$ cat config.mk
export PLATFORM = ihp-sg13g2
export DESIGN_NAME = ccip_rdreq_tracker
export DESIGN_NICKNAME = d
export VERILOG_FILES = /design/src/rtl/ccip_rdreq_tracker.sv
export SDC_FILE = /design/constraint.sdc
export NUM_CORES = 2
export LEC_CHECK = 0
export ABC_AREA = 1
export BUFFER_PORTS_ARGS = -buffer_cell sg13g2_buf_4
export CORE_ASPECT_RATIO = 1.2
export CORE_MARGIN = 22
export CORE_UTILIZATION = 60
export CTS_CLUSTER_SIZE = 8
export DETAILED_ROUTE_END_ITERATION = 6
export GPL_TIMING_DRIVEN = 0
export PLACE_DENSITY = 0.79
export SYNTH_ARGS = -nofsm -noshare
export SYNTH_HDL_FRONTEND = slang
export SYNTH_SLANG_ARGS = --single-unit
$ cat constraint.sdc
create_clock -name clk -period 4.05 [get_ports clk]
set_clock_uncertainty 0.15 [all_clocks]
set_input_delay 0.2025 -clock clk [delete_from_list [all_inputs] [get_ports clk]]
set_output_delay 0.2025 -clock clk [all_outputs]
set_load 0.05 [all_outputs]
$ cat src/rtl/ccip_rdreq_tracker.sv
// ccip_rdreq_tracker: passive CCI-P C0 read request/response tracker.
// Optional latency statistics ports: define CCIP_RDTRACK_LATSTATS_EN.
module ccip_rdreq_tracker #(
    parameter int DEPTH       = 32,
    parameter int MDATA_W     = 16,
    parameter int TIMEOUT_CYC = 4096,
    parameter int AGE_W       = 16
) (
    input  logic                         clk,
    input  logic                         SoftReset_n,
    input  logic                         tx_rd_valid,
    input  logic [MDATA_W-1:0]           tx_mdata,
    input  logic [1:0]                   tx_len,
    input  logic                         rx_rd_valid,
    input  logic [MDATA_W-1:0]           rx_mdata,
    output logic [$clog2(DEPTH+1)-1:0]   outstanding,
    output logic [$clog2(DEPTH+1)-1:0]   watermark,
    output logic                         evt_valid,
    output logic [1:0]                   evt_code,
    output logic [MDATA_W-1:0]           evt_mdata,
    output logic [2:0]                   err_sticky
`ifdef CCIP_RDTRACK_LATSTATS_EN
    ,
    output logic [AGE_W-1:0]             lat_min,
    output logic [AGE_W-1:0]             lat_max,
    output logic [47:0]                  lat_sum,
    output logic [31:0]                  lat_cnt
`endif
);

    localparam int IDX_W = (DEPTH > 1) ? $clog2(DEPTH) : 1;
    localparam int CNT_W = $clog2(DEPTH + 1);
    localparam logic [AGE_W-1:0] AGE_MAX = '1;
    localparam logic [AGE_W-1:0] TMO_AGE = AGE_W'(TIMEOUT_CYC);

    localparam logic [1:0] EVT_ORPHAN  = 2'b01;
    localparam logic [1:0] EVT_OVERFLOW = 2'b10;
    localparam logic [1:0] EVT_TIMEOUT = 2'b11;

    // Entry table
    logic [DEPTH-1:0]   r_vld;
    logic [DEPTH-1:0]   r_tmo;
    logic [MDATA_W-1:0] r_mdata [DEPTH];
    logic [1:0]         r_len   [DEPTH];
    logic [1:0]         r_rcvd  [DEPTH];
    logic [AGE_W-1:0]   r_age   [DEPTH];

    // Counters and event registers
    logic [CNT_W-1:0]   r_out;
    logic [CNT_W-1:0]   r_wm;
    logic               r_evt_valid;
    logic [1:0]         r_evt_code;
    logic [MDATA_W-1:0] r_evt_mdata;
    logic [2:0]         r_sticky;

    // Search results
    logic               w_hit;
    logic [IDX_W-1:0]   w_hit_idx;
    logic               w_free_ok;
    logic [IDX_W-1:0]   w_alloc_idx;
    logic               w_tmo;
    logic [IDX_W-1:0]   w_tmo_idx;

    logic               w_rx_hit;
    logic               w_free;
    logic               w_alloc;
    logic               w_orphan;
    logic               w_ovf;
    logic               w_tmo_rpt;
    logic [CNT_W-1:0]   w_out_nxt;

    // Priority searches over the start-of-cycle table; lowest index wins
    always_comb begin
        w_hit       = 1'b0;
        w_hit_idx   = '0;
        w_free_ok   = 1'b0;
        w_alloc_idx = '0;
        w_tmo       = 1'b0;
        w_tmo_idx   = '0;
        for (int i = DEPTH - 1; i >= 0; i--) begin
            if (r_vld[i] && (r_mdata[i] == rx_mdata)) begin
                w_hit     = 1'b1;
                w_hit_idx = IDX_W'(i);
            end
            if (!r_vld[i]) begin
                w_free_ok   = 1'b1;
                w_alloc_idx = IDX_W'(i);
            end
            if (r_vld[i] && !r_tmo[i] && (r_age[i] >= TMO_AGE)) begin
                w_tmo     = 1'b1;
                w_tmo_idx = IDX_W'(i);
            end
        end
    end

    // Per-cycle decisions derived from the searches
    always_comb begin
        w_rx_hit  = rx_rd_valid && w_hit;
        w_free    = w_rx_hit && (r_rcvd[w_hit_idx] == r_len[w_hit_idx]);
        w_alloc   = tx_rd_valid && w_free_ok;
        w_orphan  = rx_rd_valid && !w_hit;
        w_ovf     = tx_rd_valid && !w_free_ok;
        w_tmo_rpt = w_tmo && !w_orphan && !w_ovf;
        w_out_nxt = r_out;
        if (w_alloc && !w_free) begin
            w_out_nxt = r_out + CNT_W'(1);
        end else if (!w_alloc && w_free) begin
            w_out_nxt = r_out - CNT_W'(1);
        end
    end

    // Entry table update: aging, response counting, free, timeout flag, allocate
    always_ff @(posedge clk or negedge SoftReset_n) begin
        if (!SoftReset_n) begin
            r_vld <= '0;
            r_tmo <= '0;
            for (int i = 0; i < DEPTH; i++) begin
                r_mdata[i] <= '0;
                r_len[i]   <= '0;
                r_rcvd[i]  <= '0;
                r_age[i]   <= '0;
            end
        end else begin
            for (int i = 0; i < DEPTH; i++) begin
                if (r_vld[i] && (r_age[i] != AGE_MAX)) begin
                    r_age[i] <= r_age[i] + AGE_W'(1);
                end
                if (w_rx_hit && (w_hit_idx == IDX_W'(i))) begin
                    if (w_free) begin
                        r_vld[i] <= 1'b0;
                    end else begin
                        r_rcvd[i] <= r_rcvd[i] + 2'd1;
                    end
                end
                if (w_tmo_rpt && (w_tmo_idx == IDX_W'(i))) begin
                    r_tmo[i] <= 1'b1;
                end
                if (w_alloc && (w_alloc_idx == IDX_W'(i))) begin
                    r_vld[i]   <= 1'b1;
                    r_tmo[i]   <= 1'b0;
                    r_mdata[i] <= tx_mdata;
                    r_len[i]   <= tx_len;
                    r_rcvd[i]  <= 2'd0;
                    r_age[i]   <= '0;
                end
            end
        end
    end

    // Outstanding count and high watermark (watermark lags by one cycle)
    always_ff @(posedge clk or negedge SoftReset_n) begin
        if (!SoftReset_n) begin
            r_out <= '0;
            r_wm  <= '0;
        end else begin
            r_out <= w_out_nxt;
            r_wm  <= (r_out > r_wm) ? r_out : r_wm;
        end
    end

    // Registered event record with orphan > overflow > timeout priority
    always_ff @(posedge clk or negedge SoftReset_n) begin
        if (!SoftReset_n) begin
            r_evt_valid <= 1'b0;
            r_evt_code  <= 2'b00;
            r_evt_mdata <= '0;
            r_sticky    <= 3'b000;
        end else begin
            r_evt_valid <= w_orphan || w_ovf || w_tmo;
            r_sticky    <= r_sticky | {w_tmo, w_ovf, w_orphan};
            if (w_orphan) begin
                r_evt_code  <= EVT_ORPHAN;
                r_evt_mdata <= rx_mdata;
            end else if (w_ovf) begin
                r_evt_code  <= EVT_OVERFLOW;
                r_evt_mdata <= tx_mdata;
            end else if (w_tmo) begin
                r_evt_code  <= EVT_TIMEOUT;
                r_evt_mdata <= r_mdata[w_tmo_idx];
            end else begin
                r_evt_code  <= 2'b00;
                r_evt_mdata <= '0;
            end
        end
    end

    assign outstanding = r_out;
    assign watermark   = r_wm;
    assign evt_valid   = r_evt_valid;
    assign evt_code    = r_evt_code;
    assign evt_mdata   = r_evt_mdata;
    assign err_sticky  = r_sticky;

`ifdef CCIP_RDTRACK_LATSTATS_EN
    localparam logic [47:0] SUM_MAX = '1;
    localparam logic [31:0] CNT_MAX = '1;

    logic [AGE_W-1:0] r_lat_min;
    logic [AGE_W-1:0] r_lat_max;
    logic [47:0]      r_lat_sum;
    logic [31:0]      r_lat_cnt;
    logic [AGE_W-1:0] w_lat;
    logic [47:0]      w_lat_ext;

    // Latency of the freed entry is its age plus the final response cycle
    always_comb begin
        w_lat = r_age[w_hit_idx];
        if (w_lat != AGE_MAX) begin
            w_lat = w_lat + AGE_W'(1);
        end
        w_lat_ext = 48'(w_lat);
    end

    // Saturating latency statistics, updated on every entry free
    always_ff @(posedge clk or negedge SoftReset_n) begin
        if (!SoftReset_n) begin
            r_lat_min <= '1;
            r_lat_max <= '0;
            r_lat_sum <= '0;
            r_lat_cnt <= '0;
        end else if (w_free) begin
            if (w_lat < r_lat_min) begin
                r_lat_min <= w_lat;
            end
            if (w_lat > r_lat_max) begin
                r_lat_max <= w_lat;
            end
            if (r_lat_sum > (SUM_MAX - w_lat_ext)) begin
                r_lat_sum <= SUM_MAX;
            end else begin
                r_lat_sum <= r_lat_sum + w_lat_ext;
            end
            if (r_lat_cnt != CNT_MAX) begin
                r_lat_cnt <= r_lat_cnt + 32'd1;
            end
        end
    end

    assign lat_min = r_lat_min;
    assign lat_max = r_lat_max;
    assign lat_sum = r_lat_sum;
    assign lat_cnt = r_lat_cnt;
`endif

endmodule

# After elaboration in Yosys (flattened, before gate mapping)
# Index checks and enable logic that the tools add are counted.
[classes]
n_lt_le_gt_ge = 35
add_sub_neg = 66
muxes = 498
reduce_logical = 469
bitwise_logic = 3
eq_ne = 190
[ops]
columns = ["operator", "count"]
rows = [
  ["$mux W16", 69],
  ["$add A16 B1 Y16 const B", 32],
  ["$eq A16 B16 Y1", 32],
  ["$ge A16 B13 Y1 const B", 32],
  ["$ne A16 B16 Y1 const B", 32],
  ["$mux W5", 96],
  ["$reduce_bool A2 Y1", 129],
  ["$eq A5 B5 Y1 const B", 48],
  ["$logic_and A1 B1 Y1", 233],
  ["$mux W1", 225],
  ["$mux W2", 103],
  ["$reduce_and A2 Y1", 64],
  ["$eq A5 B4 Y1 const B", 24],
  ["$bmux W16 S5", 1],
  ["$add A2 B1 Y2 const B", 32],
  ["$ne A2 B1 Y1 const B", 32],
  ["$eq A5 B3 Y1 const B", 12],
  ["$logic_not A1 Y1", 38],
  ["$eq A5 B2 Y1 const B", 6],
  ["$bmux W2 S5", 2],
  ["$eq A5 B1 Y1 const B", 3],
  ["$logic_not A5 Y1", 3],
  ["$ge A6 B6 Y1 const B", 2],
  ["$mux W6", 2],
  ["other kinds (7)", 9],
]
[totals]
word_cells = 1459
regBits = 1250
out_inout_bits = 34

# Depth between registers and ports, before layout
[depth]
word_depth = 43
ltp_mapped = 66
depth_no_buf = 62

# Least setup slack after synthesis
# Ideal clock, no wire load.
[synth_path]
path_kind = "input to register"
from = "in rx_mdata[1]"
to = "reg r_out[4] (netlist: outstanding[4])"
stages = 61
path_slack_ps = 316
arrival_ps = 3461
path_cell_list = "buf_8 > inv_8 > buf_16 > nor2_2 > nor4_2 > nand2_1 > nor2_2 > nand3_1 > nand2_2 > nand2_2 > nand2_2 > nand2_2 > nand2_2 > nand2_2 > nand2_2 > nand2_2 > nand2_2 > nand2_2 > (+25 left out) > o21ai_1 > nor2_2 > nor2b_2 > nand2_2 > nand2_2 > nand2_2 > nand2_2 > nand2_2 > buf_8 > inv_8 > nor2_2 > nand2_2 > nor2b_2 > nor2b_2 > nand2b_2 > nor2_2 > nor2_1 > xnor2_1"
[synth_via]
elab_chain_cells = 43
elab_cells_between_ends = 143
classes_between = "eq/ne (33); mux (71); bitwise (1); reduce/logical (38)"
[synth_lines]
columns = ["element", "line_no", "rtl"]
rows = [
  ["start: declaration", "15", "input logic [MDATA_W-1:0] rx_mdata,"],
  ["$eq A16 B16 Y1", "81", "if (r_vld[i] && (r_mdata[i] == rx_mdata)) begin"],
  ["$logic_and A1 B1 Y1", "81", ""],
  ["$mux W5 (32 in series)", "81", ""],
  ["$not A5 Y6 (implied by the code)", "99", "w_free = w_rx_hit && (r_rcvd[w_hit_idx] == r_len[w_hit_idx]);"],
  ["$bmux W2 S5", "99", ""],
  ["$mux W2 (implied by the code) (2 in series)", "99", ""],
  ["$eq A2 B2 Y1", "99", ""],
  ["$logic_and A1 B1 Y1 (*)", "99", ""],
  ["$logic_not A1 Y1", "105", "if (w_alloc && !w_free) begin"],
  ["$logic_and A1 B1 Y1", "105", ""],
  ["$mux W6 / $reduce_bool A2 Y1 (equally long branches)", "-", ""],
  ["end signal: assignment", "156", "r_out <= w_out_nxt;"],
  ["end: declaration", "49", "logic [CNT_W-1:0] r_out;"],
]
# Every way passes the cells marked *; elsewhere a longest branch is shown, timed or not. The select of a mux whose other input is x is not followed.
# A chain may end at the register's enable or synchronous reset.

# Worst setup path in the final report
[layout_path]
from = "in rx_mdata[10]"
to = "reg r_rcvd[25] (netlist name)"
[layout_via]
elab_chain_cells = 42
elab_cells_between_ends = 143
classes_between = "eq/ne (35); mux (70); bitwise (1); reduce/logical (37)"
[layout_lines]
columns = ["element", "line_no", "rtl"]
rows = [
  ["$eq A16 B16 Y1", "81", ""],
  ["$logic_and A1 B1 Y1", "81", ""],
  ["$mux W5 (32 in series)", "81", ""],
  ["$not A5 Y6 (implied by the code)", "99", ""],
  ["$bmux W2 S5", "99", ""],
  ["$mux W2 (implied by the code) (2 in series)", "99", ""],
  ["$eq A2 B2 Y1", "99", ""],
  ["$logic_and A1 B1 Y1", "99", ""],
  ["$ne A2 B1 Y1 (no source line)", "-", ""],
  ["$reduce_and A2 Y1 (no source line) (*)", "-", ""],
  ["end signal: indexed assignment", "132", "r_rcvd[i] <= r_rcvd[i] + 2'd1;"],
  ["end: declaration", "45", "logic [1:0] r_rcvd [DEPTH];"],
]
# Marked as above.

==> impl_summary.md <==
CTS
The clock passes through at most 4 buffers. TritonCTS built the clock tree. The tree is rooted in a sg13g2_buf_16. The H-tree was split into 5 levels. The count of clock tree sinks is 1250. The clock latency on the worst-skew pair is around 0.52 ns.

The clock slew at the register clock pins of the worst setup and hold paths is about 0.030 ns. The number of buffers created by CTS is 206.

Die
From bottom edge to top edge, the die measures 558 um. The width of the die is 472 um. The initial cell density of the core is between 60% and 70%. The number of I/O pins is between 70 and 80.

After floorplanning, the core was sized to cover around 220000 sq um. The die covers 263000 sq um. In this run the core area contains between 100 and 150 standard-cell rows. The number of tap cells inserted is 0.

Setup path
The startpoint of the worst register-to-register path is r_vld[22]. On the worst path, the slowest cell contributes a delay of 0.37 ns. The endpoint identified for the worst register-to-register timing path is r_rcvd[25]. The worst setup path is of the in2reg kind. The worst register-to-register path has a depth of between 50 and 60.

The standard cell with the maximum stage delay on the critical path is sg13g2_buf_1. The internal reg-to-reg setup slack is -0.70 ns. Data on the critical path arrives at its endpoint at a little over 5 ns. In this design, the critical path's most frequently occurring cell is sg13g2_nand2_2. The largest fanout on the critical path is 8. The worst setup path is captured at a flip-flop. The required time of the critical path is about 4.2 ns. The type of origin of the critical path is a primary input.

GRT
After global routing the overflow that remains totals 0. The maximum number of pins on one net before global-route repair is 17. The number of global-route vias before repair is between 70000 and 80000. The initial antenna violation count is 2. The first global-routing pass estimated ~650 mm of wire.

Global routing consumed, over all layers together, a little under a quarter of the routing resources.

Place
The instance count after placement with tap cells included is 10065. The post-DP HPWL is around 380 mm. The final weighted congestion in routability-driven placement is between 0.8 and 0.9. After detailed placement, the total cell area comes to about 140000 sq um. Prior to clock tree synthesis, the placed netlist has a worst setup slack of -3.00 ns. The count of buffers from port buffering is 40.

Synth
By area the synthesized netlist is led by sg13g2_dfrbpq_1 46%, sg13g2_nand2_1 8.4%, sg13g2_o21ai_1 5.8%, sg13g2_nor2_1 5.7%, sg13g2_buf_1 3.6%. For this run, the number of Yosys warnings is 1. In this run the cell area of the synthesized design comes to 132000 sq um. After technology mapping, the gate count stands at slightly above 9000. The synthesized netlist contains 39 unique library cells. The most used flip-flop cell after synthesis is sg13g2_dfrbpq_1. The number of nets in the synthesized netlist is ~9400. The area share of the leading cell type in the synthesized netlist is about 46%. The sequential fraction of the synthesis area is between 40% and 50%. Among all cell types in the netlist, the one instantiated most often is sg13g2_nand2_1.

In this run, synthesis produced a sequential element count of between 1000 and 1500. The commonest cells after synthesis are 1528 x sg13g2_nand2_1, 1250 x sg13g2_dfrbpq_1, 1041 x sg13g2_nor2_1. The cell type with the largest total area after synthesis is sg13g2_dfrbpq_1. The average instance area after synthesis is ~14 sq um.

Route
The detailed router finished its first iteration with between 10000 and 15000 violations. The wire length after detailed routing is roughly 480 mm. The remaining number of nets flagged by the antenna check after routing is 0.

The routed length on Metal4 is roughly 110 mm. Wire segments on Metal3 add up to between 150 and 200 mm in the final route. Before antenna repair, the detailed router went through 7 iterations. The routed length per instance is about 46 um. For this block, wires on Metal2 add up to ~170 mm. For this block, the via count after detailed routing is between 80000 and 90000. In the routed layout, each cell is associated on average with a via count of between 7 and 8. The number of remaining DRC errors is 298.

STA
The count of endpoints failing setup in the final report is ~140. The total count of max-transition violations in the final report is 0. Setup slack on the critical path of the routed design comes to -0.816 ns. In the finished design, the share of the clock period the worst path needs comes to 120%. The setup TNS after final layout is -79.08 ns. The worst slack on hold paths is between 0.1 and 0.15 ns. Headroom to the max-slew limit came out at between 70% and 80%. The top achievable clock speed is just over 200 MHz. The final critical-path required period is between 4 and 5 ns. The slew at the pin closest to its max-slew limit is roughly 0.6 ns. Setup repair after global routing could not meet its margin everywhere. The number of max-fanout violations in the final report is 1. The number of failing hold endpoints at the final stage was 0.

Flow run
Max-cap violations in this run came to 0.

Power
The highest ir drop seen on vdd is between 15 and 20 mV. The leakage component of the power is ~5200 nW. The sum of internal, switching and leakage power is roughly 41 mW. The power density over cell area is between 200 and 300 nW/um^2.

Hold path
In this run the most critical hold path is launched from r_tmo[11]. The end point of the most critical hold path is r_tmo[11]. The worst hold path belongs to the class reg2reg. The number of instances on the worst hold path is 2.

Finish
For this run, the number of standard cells in the final layout without fillers is between 10000 and 15000. Compared with the post-synthesis result, the final layout area differs by 17.5%. The fraction of the core area covered by cells at the end of the flow is 71.0%. The filler cells instantiated in the layout total ~9600.

The cell area after layout is around 150000 sq um. In the final design database the tool counted about 10000 nets. Of the cells placed in the final design, the portion with a size suffix greater than 1 is between 10% and 20%.

Outcome
The checks that failed: design-rule violations, max-fanout violations, negative setup slack. The flow ran to the end, but the final reports show violations.
## cells in the final DEF (no fill, tap or decap), types with 192 or more instances in the layout
cell	n
sg13g2_buf_2	238
sg13g2_nand4_1	247
sg13g2_nor2_1	1000
sg13g2_xnor2_1	248
sg13g2_nand2_1	1433
sg13g2_a22oi_1	192
sg13g2_inv_1	747
sg13g2_buf_16	294
sg13g2_buf_4	192
sg13g2_nor3_1	311
sg13g2_o21ai_1	850
sg13g2_nor2b_1	250
sg13g2_buf_1	1078
sg13g2_a21oi_1	448
sg13g2_dfrbpq_1	1207
sg13g2_nand3_1	394
## cell type report
class	count	area, sq um	share of cell area [%]
antenna	1	5.44	0.00351
buffer	759	8350	5.39
clock buffer	210	9530	6.15
inverter	795	4720	3.04
multi-input combinational	6465	59600	38.5
sequential	1250	61300	39.6
timing repair buffer	974	11400	7.37
## metal layers
| layer | vias to the layer above | share of wire [%] | global-route usage [%] |
|---|---|---|---|
| Metal1 | 34078 | - | - |
| Metal2 | 37293 | 35 | 45.0 |
| Metal3 | 8556 | 35 | 31.3 |
| Metal4 | 3237 | 23 | 13.8 |
| Metal5 | - | 6.6 | 2.40 |
## worst max path at each step
stage            startpoint              to  slack, ns  depth (start not counted)
3_5_place_dp    rx_mdata[6]        r_vld[2]      -3.00                         39
6_report       rx_mdata[10]      r_rcvd[25]      -0.82                         42
5_1_grt         r_mdata[92]      r_rcvd[46]      -0.83                         55
4_1_cts         r_mdata[29]  outstanding[4]      -0.40                         65
3_3_place_gp    SoftReset_n      r_age[312]      -5.50                          1
2_1_floorplan   rx_mdata[1]  outstanding[4]       0.32                         61
## worst max-delay path: cells and delay by family
family / cells / cell delay [ns]
buffers and inverters: 21 / 2.76
xor gates and xnor gates: 1 / 0.13
and+or+nand+nor: 17 / 1.48
AOI/OAI and AO/OA: 3 / 0.29
## report_power, final
part           internal [mW]  switching, mW
combinational           4.37           8.08
sequential              16.7          0.223
clock                   7.54           3.87
total                   28.7           12.2
## registers in the layout, indices dropped and copies added (netlist names)
register	flops
err_sticky	3
evt_code	2
evt_mdata	16
evt_valid	1
outstanding	6
r_age	512
r_len	64
r_mdata	512
r_rcvd	64
r_tmo	32
r_vld	32
watermark	6
## kinds of logic after synthesis
logic type | count (synthesis) | synth area share, %
simple gates | 4407 | 27.9
flops | 1250 | 46.4
compound gates | 1674 | 12.4
xor+xnor | 384 | 4.23
buf+inv | 1611 | 9.05
## what timing repair did
| action | 4_1_cts | 5_1_grt |
|---|---|---|
| setup endpoints to repair | 575 | 613 |
| hold buffers | 18 | 0 |
| endpoints found under the hold margin | 71 | 0 |
| resized for setup | 808 | 410 |
| setup buffers | 129 | 100 |
| pin swaps | 147 | 179 |
Note: power is estimated with default switching activity, not from simulation.
